[src/rtl/ksa4_scoreboard.sv]
`default_nettype none
// ============================================================================
//  Module   : ksa4_scoreboard
//  Purpose  : Result scoreboard downstream of the 4-bit Kogge-Stone adder.
//             Computes the golden sum of each issued operand word, delays it
//             by the adder latency and compares it against the captured
//             adder result. Keeps saturating check/error/spurious counters
//             and latches the first mismatch for debug.
//  Ports    : GCLK_Pad, rstn_Pad (async active-low), clear (sync flush)
//             op_valid, a, b, cin            - operand word issued to adder
//             res_sum, res_cout              - captured adder result
//             chk_valid, chk_ok              - one-cycle comparison strobe
//             chk_cnt, err_cnt, spur_cnt     - saturating statistics
//             first_err_valid/idx/exp/got    - first mismatch capture
//             idle                           - delay pipeline empty
//  Revision : 1.0 - initial release
// ============================================================================
module ksa4_scoreboard #(
   parameter int LATENCY = 3,
   parameter int CNT_W   = 16
) (
   input  logic             GCLK_Pad,
   input  logic             rstn_Pad,
   input  logic             clear,
   input  logic             op_valid,
   input  logic [3:0]       a,
   input  logic [3:0]       b,
   input  logic             cin,
   input  logic [3:0]       res_sum,
   input  logic             res_cout,
   output logic             chk_valid,
   output logic             chk_ok,
   output logic [CNT_W-1:0] chk_cnt,
   output logic [CNT_W-1:0] err_cnt,
   output logic [CNT_W-1:0] spur_cnt,
   output logic             first_err_valid,
   output logic [CNT_W-1:0] first_err_idx,
   output logic [4:0]       first_err_exp,
   output logic [4:0]       first_err_got,
   output logic             idle
);

   localparam logic [CNT_W-1:0] c_cnt_max = '1;
   localparam logic [CNT_W-1:0] c_cnt_one = {{(CNT_W-1){1'b0}}, 1'b1};

   // Delay line: stage 0 is loaded from the operand port, stage LATENCY-1
   // is the tail that lines up with the adder result on res_*.
   logic [LATENCY-1:0]      stg_v_q,   stg_v_d;
   logic [LATENCY-1:0][4:0] stg_exp_q, stg_exp_d;

   logic             chk_valid_q,       chk_valid_d;
   logic             chk_ok_q,          chk_ok_d;
   logic [CNT_W-1:0] chk_cnt_q,         chk_cnt_d;
   logic [CNT_W-1:0] err_cnt_q,         err_cnt_d;
   logic [CNT_W-1:0] spur_cnt_q,        spur_cnt_d;
   logic             first_err_valid_q, first_err_valid_d;
   logic [CNT_W-1:0] first_err_idx_q,   first_err_idx_d;
   logic [4:0]       first_err_exp_q,   first_err_exp_d;
   logic [4:0]       first_err_got_q,   first_err_got_d;

   logic [4:0] w_golden;
   logic [4:0] w_got;
   logic       w_tail_v;
   logic [4:0] w_tail_exp;
   logic       w_mismatch;
   logic       w_spurious;
   logic       w_err_event;

   function automatic logic [CNT_W-1:0] sat_inc(input logic [CNT_W-1:0] v);
      return (v == c_cnt_max) ? v : v + c_cnt_one;
   endfunction

   assign w_golden    = {1'b0, a} + {1'b0, b} + {4'b0000, cin};
   assign w_got       = {res_cout, res_sum};
   assign w_tail_v    = stg_v_q[LATENCY-1];
   assign w_tail_exp  = stg_exp_q[LATENCY-1];
   assign w_mismatch  = w_tail_v & (w_got != w_tail_exp);
   // Any pulse arriving in a bubble slot is an error, not a comparison.
   assign w_spurious  = ~w_tail_v & (w_got != 5'd0);
   assign w_err_event = w_mismatch | w_spurious;

   always_comb begin
      stg_v_d           = stg_v_q;
      stg_exp_d         = stg_exp_q;
      chk_valid_d       = 1'b0;
      chk_ok_d          = 1'b0;
      chk_cnt_d         = chk_cnt_q;
      err_cnt_d         = err_cnt_q;
      spur_cnt_d        = spur_cnt_q;
      first_err_valid_d = first_err_valid_q;
      first_err_idx_d   = first_err_idx_q;
      first_err_exp_d   = first_err_exp_q;
      first_err_got_d   = first_err_got_q;

      if (clear) begin
         // Flush wins over both the incoming operand and the tail result.
         stg_v_d           = '0;
         stg_exp_d         = '0;
         chk_cnt_d         = '0;
         err_cnt_d         = '0;
         spur_cnt_d        = '0;
         first_err_valid_d = 1'b0;
         first_err_idx_d   = '0;
         first_err_exp_d   = 5'd0;
         first_err_got_d   = 5'd0;
      end else begin
         stg_v_d[0]   = op_valid;
         stg_exp_d[0] = op_valid ? w_golden : 5'd0;
         for (int i = 1; i < LATENCY; i++) begin
            stg_v_d[i]   = stg_v_q[i-1];
            stg_exp_d[i] = stg_exp_q[i-1];
         end

         chk_valid_d = w_tail_v;
         chk_ok_d    = w_tail_v & ~w_mismatch;

         if (w_tail_v) begin
            chk_cnt_d = sat_inc(chk_cnt_q);
         end
         if (w_spurious) begin
            spur_cnt_d = sat_inc(spur_cnt_q);
         end
         if (w_err_event) begin
            err_cnt_d = sat_inc(err_cnt_q);
            // Index is the pre-increment check count, i.e. 0-based.
            if (!first_err_valid_q) begin
               first_err_valid_d = 1'b1;
               first_err_idx_d   = chk_cnt_q;
               first_err_exp_d   = w_tail_v ? w_tail_exp : 5'd0;
               first_err_got_d   = w_got;
            end
         end
      end
   end

   always_ff @(posedge GCLK_Pad or negedge rstn_Pad) begin
      if (!rstn_Pad) begin
         stg_v_q           <= '0;
         stg_exp_q         <= '0;
         chk_valid_q       <= 1'b0;
         chk_ok_q          <= 1'b0;
         chk_cnt_q         <= '0;
         err_cnt_q         <= '0;
         spur_cnt_q        <= '0;
         first_err_valid_q <= 1'b0;
         first_err_idx_q   <= '0;
         first_err_exp_q   <= 5'd0;
         first_err_got_q   <= 5'd0;
      end else begin
         stg_v_q           <= stg_v_d;
         stg_exp_q         <= stg_exp_d;
         chk_valid_q       <= chk_valid_d;
         chk_ok_q          <= chk_ok_d;
         chk_cnt_q         <= chk_cnt_d;
         err_cnt_q         <= err_cnt_d;
         spur_cnt_q        <= spur_cnt_d;
         first_err_valid_q <= first_err_valid_d;
         first_err_idx_q   <= first_err_idx_d;
         first_err_exp_q   <= first_err_exp_d;
         first_err_got_q   <= first_err_got_d;
      end
   end

   assign chk_valid       = chk_valid_q;
   assign chk_ok          = chk_ok_q;
   assign chk_cnt         = chk_cnt_q;
   assign err_cnt         = err_cnt_q;
   assign spur_cnt        = spur_cnt_q;
   assign first_err_valid = first_err_valid_q;
   assign first_err_idx   = first_err_idx_q;
   assign first_err_exp   = first_err_exp_q;
   assign first_err_got   = first_err_got_q;
   assign idle            = ~|stg_v_q;

endmodule
`default_nettype wire

[config.mk]
export PLATFORM = ihp-sg13g2
export DESIGN_NAME = ksa4_scoreboard
export DESIGN_NICKNAME = d
export VERILOG_FILES = /design/src/rtl/ksa4_scoreboard.sv
export SDC_FILE = /design/constraint.sdc
export NUM_CORES = 1
export LEC_CHECK = 0
export BUFFER_PORTS_ARGS = -buffer_cell sg13g2_buf_1
export CORE_MARGIN = 24
export CORE_UTILIZATION = 30
export DETAILED_ROUTE_END_ITERATION = 7
export GPL_TIMING_DRIVEN = 1
export HOLD_SLACK_MARGIN = 0.12
export PLACE_DENSITY = 0.57
export SLEW_MARGIN = 40
export SYNTH_ARGS = -nofsm -noshare
export SYNTH_HDL_FRONTEND = slang
export SYNTH_SLANG_ARGS = --single-unit
[constraint.sdc]
create_clock -name GCLK_Pad -period 2.8 [get_ports GCLK_Pad]
set_input_delay 0.14 -clock GCLK_Pad [delete_from_list [all_inputs] [get_ports GCLK_Pad]]
set_output_delay 0.14 -clock GCLK_Pad [all_outputs]
set_load 0.01 [all_outputs]
==> results.txt, run 1 <==
The flow ran to the end, but the final reports show violations. The checks that failed: max-fanout violations. STA classifies the critical path startpoint as a primary input.

The path class of the tightest hold or removal check is in2reg. Relative to the synthesized area, the layout overhead comes to 18.1%. The core box area is 0.0284 mm2.

Counting along the longest clock path gives a buffer depth of 2. The net total in the final layout is 656. By area, the combinational part of the netlist is dominated by simple AND/OR/NAND/NOR gates. The setup path with the least slack is of type in2reg. The worst setup path is captured at a register. The floorplan die area is 0.0481 mm2. After clock tree synthesis, the clock-pin slew on the worst setup and hold paths is 0.03 ns. Leaving out fill and tap cells, the most frequent cells in the layout are sg13g2_buf_1, sg13g2_dfrbpq_1, sg13g2_nor2b_1. The top-area cell type share of the netlist area is 52.9%. Max-cap violations in this run came to 0. The netlist uses 32 different library cells.

The maximum net fanout on the critical path came out at 8. The number of antenna diodes in the final layout is 0. The first TritonRoute pass finished after 4 iterations.

The global-route congestion overflow total came out at 0. In this run the clock root is driven by a sg13g2_buf_8. The number of vias after detailed routing is 3883. The total nets after synthesis is 520. The number of violations reported at the end of detailed-routing iteration 0 is 202.

The initial utilization of the core area, before any placement, comes to 31.0%. TritonCTS built the clock tree. The post-layout instance area came out at 0.0104 mm2. The compound-cell area share of the yosys netlist is 8.57%.

The worst setup skew after layout is 0.00518 ns. Setup repair after global routing left no endpoint under its margin. STA puts the critical path data arrival time at 1.94 ns. After detailed routing, the average wire length per cell comes to 27.6 um. sg13g2_dfrbpq_1 takes more of the synthesized area than any other cell. The total power divided by cell area is 318 mW/mm2. The final antenna-violating net count came out at 0.

The post-detailed-placement half-perimeter wirelength came out at 14.0 mm. Each instance of the synthesized netlist takes up on average 17.5 um2. The number of max-fanout violations in the final report came out at 1. The wire length of the first global-routing pass is 27.9 mm. The number of sinks handled by clock tree synthesis came out at 95.

After synthesis the cells add up to 0.00880 mm2. Counting the fill cells in the layout gives 1793. Setup total negative slack on the finished layout was measured at 0 ns. In this run the horizontal extent of the chip is 219 um.

Clock latency on the worst-skew pair, taken at its later pin, is 0.30 ns. The slew at the pin closest to its max-slew limit is 0.408 ns. The most common cell after layout, fill and taps aside is sg13g2_buf_1.

The count of final hold-check violations is 0. The clock period could shrink to 1.77 ns. The post-route fraction of the period consumed by the critical path is 63.0%. In the synthesized netlist the dominant register cell turns out to be sg13g2_dfrbpq_1. The final weighted congestion in routability-driven placement came out at 0.540. The number of synthesis warnings came out at 1. The number of global-route vias before repair came out at 3972.

The initial antenna violation count is 0. The number of buffers added on ports came out at 95. The data required time of the critical path came out at 2.98 ns.

The mux share of post-synthesis cell area came out at 6.19%. The number of cell rows came out at 44. The floorplan die height is 219 um. The maximum operating frequency is 567 MHz. The number of gates resized after cts is 0.

The cell count after synthesis came out at 502. During I/O placement, the number of pins put on the boundary was 96. The H-tree was split into 4 levels. The total clock buffers created by CTS came out at 17. The fraction of layout cells with a size suffix above 1 is 3.61%.

Global routing used 5.05% of the available tracks across all layers. The worst relative slew slack is 83.7%. The static power due to leakage is 1.18 uW. Dividing the detail-routed via count by the number of cells gives 6.10. In the post-synthesis netlist, the biggest area contributors are sg13g2_dfrbpq_1, sg13g2_nor2b_1, sg13g2_mux2_1.

The final count of pins violating max slew came to 0. The total of endpoints with negative setup slack in the final report came out at 0. The area share of and/or/nand/nor cells after synthesis came out at 23.3%.

The sum of routed wire length over all layers came out at 17.6 mm. The xor and xnor fraction of the mapped netlist area is 3.96%. The cell area after placement came out at 0.00950 mm2.

The number of flip-flops and latches in the synthesized netlist is 95. The largest net degree at the start of global routing came out at 17. The tapcell count is 0.

IR analysis of the VDD net gives a maximum drop of 4990 uV. Sequential cells were found to cover 52.9% of the synthesized design area. For this run, design rule violations remaining after detail routing come to 0.
==> kinds of logic (layout without fill, tap and decap cells) <==
kind of cell	after synthesis	count (layout)
multiplexers	30	30
AO/OA/AOI/OAI	76	76
buffers and inverters	57	192
flip-flops	95	95
XOR/XNOR	24	24
AND/OR/NAND/NOR	220	220
==> final timing paths <==
| kind | from | endpoint | slack, ns | cells after the start |
|---|---|---|---|---|
| max | clear | first_err_idx[12] | 1.03 | 8 |
| max reg2reg | stg_v_q[2] | first_err_idx[12] | 1.25 | 7 |
| min | res_sum[0] | first_err_got[0] | 0.15 | 3 |
| min in group asynchronous | rstn_Pad | chk_cnt[13] | 0.48 | 2 |
| min reg2reg | stg_exp_q[0] | stg_exp_q[5] | 0.26 | 1 |
| max in group asynchronous | rstn_Pad | err_cnt[13] | 1.58 | 5 |
==> power by group <==
group / total [uW] / internal [uW] / switching, uW
clock: 1260 / 856 / 404
combinational: 154 / 66.8 / 86.9
sequential: 1890 / 1880 / 18.8
total: 3310 / 2800 / 510
==> layer usage <==
layer / vias up / part of all wire, % / global-route usage [%] / routed length [um]
Metal1: 2060 / - / - / -
Metal4: 5 / 2.1 / 0.220 / 378
Metal5: - / 0.16 / 0 / 29
Metal2: 1774 / 53 / 12.7 / 9350
Metal3: 44 / 45 / 7.80 / 7850
==> cell usage after synthesis, types with 6 or more instances <==
master	instances
sg13g2_and2_1	10
sg13g2_inv_1	27
sg13g2_nand4_1	11
sg13g2_a21oi_1	35
sg13g2_nor2_1	37
sg13g2_nand3_1	27
sg13g2_nor3_1	15
sg13g2_o21ai_1	19
sg13g2_buf_1	18
sg13g2_xnor2_1	13
sg13g2_mux2_1	30
sg13g2_nand2_1	17
sg13g2_nor2b_1	70
sg13g2_a21o_1	6
sg13g2_a22oi_1	12
sg13g2_xor2_1	11
sg13g2_dfrbpq_1	95
==> sequential cells by signal, indices dropped and copies added, names as in the netlist <==
register	flops
chk_cnt	16
first_err_got	5
err_cnt	16
w_tail_exp	5
stg_exp_q	10
spur_cnt	16
first_err_valid	1
chk_ok	1
chk_valid	1
stg_v_q	3
first_err_exp	5
first_err_idx	16
==> worst max-delay path, stage by stage <==
cell	delay (ns)
sg13g2_dlygate4sd3_1	0.37
sg13g2_buf_1	0.14
sg13g2_nor4_2	0.26
sg13g2_nand2_1	0.10
sg13g2_a221oi_1	0.29
sg13g2_nor2_1	0.24
sg13g2_buf_1	0.22
sg13g2_mux2_1	0.18
==> timing repair <==
item                                    4_1_cts  5_1_grt
endpoints found under the setup margin        0        0
setup buffers                                 0        0
hold buffers                                  8        0
endpoints found under the hold margin         8        0
==> cell type report <==
class                           count  area (um2)  share of cell area, %
Clock buffer                       17         749                   7.21
Clock inverter                      1        5.44                 0.0524
Inverter                           27         147                   1.41
Multi-Input combinational cell    350        3690                   35.6
Sequential cell                    95        4650                   44.8
Timing Repair Buffer              147        1140                   11.0
==> through the flow <==
step | hold WS [ns] | std cells | total power [uW] | worst slack [ns] | util (%)
after floorplan | 0.237 | 502 | 2000 | 1.60 | -
after global placement | 0.249 | 611 | 2050 | 1.21 | 33.4
after detailed placement | 0.248 | 611 | 2060 | 1.10 | 33.4
after CTS | 0.130 | 637 | 3340 | 1.01 | 36.6
after global routing | 0.147 | 637 | 3400 | 0.862 | 36.6
final | 0.147 | 637 | 3310 | 1.03 | 36.6
No activity file was read; power rests on OpenSTA's default activity.
==> inputs of run 2 (changes only) <==
==> constraint.sdc (replaced) <==
create_clock -name GCLK_Pad -period 1.79 [get_ports GCLK_Pad]
set_input_delay 0.0895 -clock GCLK_Pad [delete_from_list [all_inputs] [get_ports GCLK_Pad]]
set_output_delay 0.0895 -clock GCLK_Pad [all_outputs]
set_load 0.01 [all_outputs]
==> run 2 against run 1 <==
The flow still finishes with violations (max-fanout violations). Largest power group unchanged. Die area stayed put. Critical path depth is 1 higher. Critical endpoint is now stg_exp_q[4]. First-iteration DRC count is 4.0% lower.
==> results.txt, run 2 (synthesis gave the netlist of run 1 again) <==
TritonCTS built the clock tree. The worst reg-to-reg path cell count is 6 (-1). The total global-route track usage is 5.02% (-0.032 points). The total clock buffers created by CTS is 17 (unchanged). The DRC violation count after routing is 0 (unchanged).

The number of vias after detailed routing came out at 3877 (-0.15%). The clock latency at the later pin of the worst-skew pair is 0.30 ns (about the same). The data arrival time at the worst-slack endpoint came out at 1.78 ns (-0.16 ns). The clock tree root buffer cell is sg13g2_buf_8. The number of sinks handled by clock tree synthesis is 95 (unchanged).

The maximum VDD drop is 8400 uV (+68%). The Metal2 routed wirelength after detailed routing is 9.61 mm (+2.8%). The clock-pin slew on the worst setup and hold paths is 0.03 ns (about the same). The most prevalent standard cell on the critical path is sg13g2_dlygate4sd3_1. The net total in the final layout came out at 669 (+2.0%). The maximum single-stage delay on the critical path was 0.38 ns (about the same). The maximum net fanout on the critical path is 3 (-5).

In this run the worst hold path is classified as in2reg. The largest net degree at the start of global routing is 17 (unchanged). The global-route congestion overflow total is 0 (unchanged). The tapcell count is 0 (unchanged). The number of global-route vias before repair is 4051 (+2.0%). The element type at the critical path start is a primary input. STA classifies the critical path endpoint as a register. The first-pass iteration count of the detailed router is 5 (+1).

The final antenna-violating net count came out at 0 (unchanged). The slew at the pin closest to its max-slew limit is 0.418 ns (+0.0103 ns). The maximum operating frequency is 624 MHz. The fraction of layout cells with a size suffix above 1 is 4.00% (+0.39 points). The number of buffers added on ports is 95 (unchanged).

The number of buffers on the longest clock path came out at 2 (unchanged). The worst setup skew after layout came out at 0.00492 ns (-0.000270 ns). The post-layout instance area is 0.0106 mm2 (+1.9%). The wire length of the first global-routing pass was 27.6 mm (-1.0%). The run finished, with violations left. The number of gates resized after cts is 0 (unchanged). The total negative slack for setup checks is 0 ns (unchanged). In the layout the commonest cells are sg13g2_buf_1, sg13g2_dfrbpq_1, sg13g2_nor2b_1. The worst relative slew slack is 83.3% (-0.41 points). The floorplan die height came out at 219 um (unchanged). Walking the worst path, the cells encountered are dlygate4sd3_1 -> buf_1 -> o21ai_1 -> a21o_1 -> nand2_1 -> o21ai_1 -> dlygate4sd3_1 -> a21oi_1 -> dlygate4sd3_1. The final reports fail on max-fanout violations. The final weighted congestion in routability-driven placement came out at 0.538 (-0.33%).

The number of cells on the worst hold path was 5 (+2). The number of antenna repair diodes is 0 (unchanged). The ratio of routed vias to standard cells came out at 5.96 (-2.2%). The data required time of the critical path is 1.97 ns (-1.01 ns). The cell area after placement came out at 0.00954 mm2 (+0.34%). The post-detailed-placement half-perimeter wirelength was 14.2 mm (+0.85%). The H-tree level count is 4 (unchanged). The final count of pins violating max slew came out at 0 (unchanged). The amount of wire on Metal3 after detailed routing came to 7.95 mm (+1.2%). The overall die width was 219 um (unchanged). The starting density of the core is 31.0% (unchanged). The floorplan die area is 0.0481 mm2 (unchanged). The number of max-fanout violations in the final report is 1 (unchanged). The area growth from synthesis to layout is 20.3%. The routed wire length per instance was 27.4 um (-0.95%). The layout filler cell count came out at 1793 (unchanged). The top-level I/O count was 96 (unchanged). The worst-path cell with the longest stage delay is sg13g2_dlygate4sd3_1.

The most common cell after layout, fill and taps aside is sg13g2_buf_1. The number of cell rows is 44 (unchanged). The reported max-cap violation count is 0 (unchanged).

The core box area is 0.0284 mm2 (unchanged). The number of violations reported at the end of detailed-routing iteration 0 is 194 (-4.0%). The post-route fraction of the period consumed by the critical path is 89.5%. The total of endpoints with negative setup slack in the final report was 0 (unchanged).

The critical path is of the in2reg type. The sum of routed wire length over all layers came to 17.8 mm (+1.1%). The routed wire length on Metal4 is 238 um (-37%).

The static power due to leakage came out at 1.17 uW (-1.1%). The count of final hold-check violations was 0 (unchanged). Setup repair after global routing left no endpoint under its margin. The initial antenna violation count was 0 (unchanged).

The time the final worst path needs with I/O delays and setup is 1.60 ns. The total power divided by cell area came out at 490 mW/mm2 (+54%).
==> run 2: cell types whose count changed in the layout (fill, tap and decap cells not counted), sizes merged <==
cell / delta
dlygate4sd3: +10
buf: +3
==> run 2: final timing paths <==
check	slack, ns	to	from
max in group asynchronous	1.07	stg_exp_q[4]	rstn_Pad
max	0.19	stg_exp_q[4]	a[0]
max reg2reg	0.28	spur_cnt[10]	spur_cnt[0]
min in group asynchronous	0.22	first_err_idx[14]	rstn_Pad
min reg2reg	0.26	w_tail_exp[2]	stg_exp_q[7]
min	0.19	stg_exp_q[3]	a[1]
==> run 2: what timing repair did <==
item,4_1_cts,5_1_grt
hold buffers,18,0
endpoints found under the hold margin,12,0
setup buffers,0,0
==> run 2: routing by layer <==
metal | vias up | share of wire, % | GRT usage [%]
Metal1 | 2094 | - | -
Metal2 | 1726 | 54 | 12.5
Metal3 | 57 | 45 | 8.01
Metal4 | 0 | 1.3 | 0
Metal5 | - | 0 | 0
==> run 2: where the power goes <==
group	internal [uW]	switching [uW]
sequential	2930	28.6
combinational	119	140
clock	1340	629
==> run 2: worst max-delay path, delay by kind of cell <==
family / cells / cell delay [ns]
buffers and inverters: 4 / 1.19
AND/OR/NAND/NOR: 1 / 0.11
AO/OA/AOI/OAI: 4 / 0.39
==> run 2: area by class of cell <==
| type | instances | area (um2) | share of cell area [%] |
|---|---|---|---|
| sequential | 95 | 4650 | 44.0 |
| multi-input combinational | 350 | 3690 | 34.9 |
| timing repair buffer | 160 | 1340 | 12.6 |
| clock buffer | 17 | 749 | 7.08 |
| inverter | 27 | 147 | 1.39 |
| clock inverter | 1 | 5.44 | 0.0514 |
==> run 2: per-stage QoR <==
step	setup slack, ns	std cells	hold WS, ns	power (uW)	util (%)
2_1_floorplan	0.587	502	0.187	3130	-
3_3_place_gp	0.292	614	0.249	3220	33.6
3_5_place_dp	0.293	614	0.249	3220	33.6
4_1_cts	0.209	650	0.177	5230	37.2
5_1_grt	0.0931	650	0.233	5340	37.2
6_report	0.188	650	0.194	5190	37.2
==> inputs of run 3 (changes only) <==
--- a/config.mk
+++ b/config.mk
@@ -5,7 +5,7 @@
 export SDC_FILE = /design/constraint.sdc
 export NUM_CORES = 1
 export LEC_CHECK = 0
-export BUFFER_PORTS_ARGS = -buffer_cell sg13g2_buf_1
+export BUFFER_PORTS_ARGS = -buffer_cell sg13g2_buf_4
 export CORE_MARGIN = 24
 export CORE_UTILIZATION = 30
 export DETAILED_ROUTE_END_ITERATION = 7
==> run 3 against run 2 <==
The run still ends with max-fanout violations unresolved. Non-clock buffer count grew 5. Design area grew 7.1%. Die area is the same. Clock skew decreased by 0.0016 ns. Core utilization grew 2.7 points. Final cell count rose by 0.77%.
==> results.txt, run 3 (synthesis gave the netlist of run 1 again) <==
The largest net degree at the start of global routing was 17 (unchanged). The maximum VDD drop is 8080 uV (-3.8%). The post-route fraction of the period consumed by the critical path is 96.1% (+6.7 points). The ratio of routed vias to standard cells is 5.92 (-0.69%). The net total in the final layout was 674 (+0.75%). The endpoint of the worst register-to-register path is spur_cnt[10].

STA classifies the critical path startpoint as a primary input. The clock-pin slew on the worst setup and hold paths is 0.03 ns (about the same). The total of endpoints with negative setup slack in the final report is 0 (unchanged). The data required time of the critical path is 1.96 ns (about the same).

The total clock buffers created by CTS came out at 17 (unchanged). The sum of routed wire length over all layers came out at 18.0 mm (+1.4%). The final antenna-violating net count is 0 (unchanged). The endpoint type of the worst setup path is a register. The layout filler cell count came out at 1728 (-3.6%). The initial antenna violation count is 0 (unchanged).

The fraction of layout cells with a size suffix above 1 was 18.3% (+14 points). The H-tree level count came out at 4 (unchanged). The worst relative slew slack came out at 79.9% (-3.4 points). The CTS tree is built. The floorplan die area is 0.0481 mm2 (unchanged). The proportion of power drawn by combinational gates came out at 5.8% (+0.8 points).

The tapcell count came out at 0 (unchanged). The worst setup skew after layout was 0.00328 ns (-0.00164 ns). The critical hold path startpoint is stg_exp_q[6]. The final count of pins violating max slew is 0 (unchanged). The slew at the pin closest to its max-slew limit is 0.504 ns (+0.0860 ns). The net switching power is 787 uW (-1.2%).

The flow ran to the end, but the final reports show violations. The total global-route track usage is 5.06% (+0.044 points). The number of vias after detailed routing came out at 3880 (+0.077%). The overall die width is 219 um (unchanged).

The total power divided by cell area came out at 460 mW/mm2 (-6.1%). The maximum net fanout on the critical path is 3 (unchanged). The number of cell rows came out at 44 (unchanged).

The area added between synthesis and finish came out at 28.9%. The starting density of the core came out at 31.0% (unchanged). The net switching fraction of the power came out at 15.1% (-0.28 points).

The combined area of the multi-input logic cells is 0.00369 mm2 (unchanged). The worst reg-to-reg path cell count came out at 6 (unchanged). The slowest stage of the critical path belongs to the cell sg13g2_dlygate4sd3_1.

The number of global-route vias before repair came out at 3944 (-2.6%). The wire length of the first global-routing pass came out at 27.8 mm (+0.83%). The internal power of the cells came out at 4430 uW (+0.90%). The maximum single-stage delay on the critical path came to 0.39 ns (about the same). The setup slack on the worst flop-to-flop path is 0.26 ns (-0.02 ns). The count of final hold-check violations came to 0 (unchanged). The power share of the sequential group is 56.8% (-0.3 points).

The number of sinks handled by clock tree synthesis came out at 95 (unchanged). The worst register-to-register path begins at spur_cnt[0]. The library cells used most frequently in the layout, excluding fill and tap cells, are sg13g2_dfrbpq_1, sg13g2_buf_4, sg13g2_nor2b_1. The signal on the critical path passes through dlygate4sd3_1 -> buf_4 -> nand2_1 -> dlygate4sd3_1 -> nand2_1 -> dlygate4sd3_1 -> xnor2_1 -> dlygate4sd3_1 -> nor2_1. The sink of the worst hold path is w_tail_exp[1]. The DRC violation count after routing is 0 (unchanged). The floorplan die height is 219 um (unchanged). The class of the most critical hold timing path is reg2reg. The tree is rooted in a sg13g2_buf_8. The number of cells after detailed placement was 615 (+0.16%).

The static power due to leakage is 1.15 uW (-1.7%). The reported max-cap violation count is 0 (unchanged). The total negative slack for setup checks came to 0 ns (unchanged).

The first-pass iteration count of the detailed router came out at 4 (-1). The maximum operating frequency came to 581 MHz (-6.9%). The number of buffers added on ports came to 95 (unchanged). The final non-filler cell total came out at 655 (+0.77%). Setup repair after global routing left no endpoint under its margin. The number of antenna repair diodes came out at 0 (unchanged). The number of cells on the worst hold path is 1 (-4). The post-detailed-placement half-perimeter wirelength came to 14.2 mm (+0.26%). The critical path is of the in2reg type. The final reports fail on max-fanout violations. The final weighted congestion in routability-driven placement came out at 0.537 (-0.19%). The number of max-fanout violations in the final report came out at 1 (unchanged). The top-level I/O count is 96 (unchanged).

The number of buffers on the longest clock path is 2 (unchanged). The number of gates resized after cts came out at 0 (unchanged). The time the final worst path needs with I/O delays and setup came out at 1.72 ns (+0.119 ns). Among the stages of the critical path, the cell type that occurs most often is sg13g2_dlygate4sd3_1. The data arrival time at the worst-slack endpoint came out at 1.89 ns (+0.11 ns).

The core box area came out at 0.0284 mm2 (unchanged). The routed wire length per instance is 27.6 um (+0.63%). The number of violations reported at the end of detailed-routing iteration 0 is 184 (-5.2%). The clock latency at the later pin of the worst-skew pair came out at 0.29 ns (about the same). The power share of the clock group is 37.4% (-0.5 points).

The global-route congestion overflow total is 0 (unchanged). The area taken by flip-flops and latches came out at 0.00465 mm2 (unchanged).
run 3: changes by cell type in the layout (fill, tap and decap cells not counted):
cell,change
sg13g2_buf_1,-93
sg13g2_buf_4,+94
sg13g2_dlygate4sd3_1,+4
run 3: per-stage QoR:
stage               utilization, %  setup WS, ns  power (uW)  instance area [um2]  hold slack, ns
floorplan                        -         0.587        3130                 8800           0.187
global placement              36.0         0.277        3250                10200           0.249
detailed placement            36.0         0.265        3260                10200           0.248
CTS                           39.9        0.0952        5270                11300           0.256
global route                  39.9       0.00529        5370                11300           0.266
finish                        39.9        0.0691        5220                11300           0.256
run 3: worst max path at each step:
stage / from / end / cells after the start
2_1_floorplan: spur_cnt[0] / spur_cnt[10] / 7
3_3_place_gp: spur_cnt[0] / spur_cnt[10] / 6
3_5_place_dp: clear / err_cnt[5] / 9
4_1_cts: b[0] / stg_exp_q[1] / 9
5_1_grt: clear / err_cnt[5] / 10
6_report: b[0] / stg_exp_q[1] / 9
run 3: final cells by class:
| class | count | area share, % |
|---|---|---|
| multi-input combinational | 350 | 32.6 |
| inverter | 27 | 1.30 |
| clock inverter | 1 | 0.0480 |
| timing repair buffer | 165 | 18.4 |
| clock buffer | 17 | 6.61 |
| sequential | 95 | 41.0 |
run 3: repair_timing:
| item | 4_1_cts | 5_1_grt |
|---|---|---|
| setup buffers | 0 | 0 |
| hold buffers | 22 | 0 |
| endpoints found under the hold margin | 20 | 0 |
run 3: critical path: cells and delay by family:
family | cells | cell delay [ns]
AND/OR/NAND/NOR | 3 | 0.14
XOR/XNOR | 1 | 0.09
buffers and inverters | 5 | 1.57
run 3: per-layer routing:
| layer | routed length, um | part of all wire, % | vias to the layer above | global-route usage (%) |
|---|---|---|---|---|
| Metal3 | 7850 | 43 | 51 | 7.81 |
| Metal4 | 220 | 1.2 | 0 | 0 |
| Metal1 | - | - | 2094 | - |
| Metal2 | 9980 | 55 | 1735 | 13.0 |
| Metal5 | 0 | 0 | - | 0 |
run 3: power by group through the flow:
stage | registers [uW] | clock network, uW | logic, uW
3_5_place_dp | 2990 | 0 | 267
2_1_floorplan | 2980 | 0 | 141
5_1_grt | 2970 | 2070 | 330
4_1_cts | 2960 | 2000 | 305
6_report | 2960 | 1950 | 301
3_3_place_gp | 2990 | 0 | 264
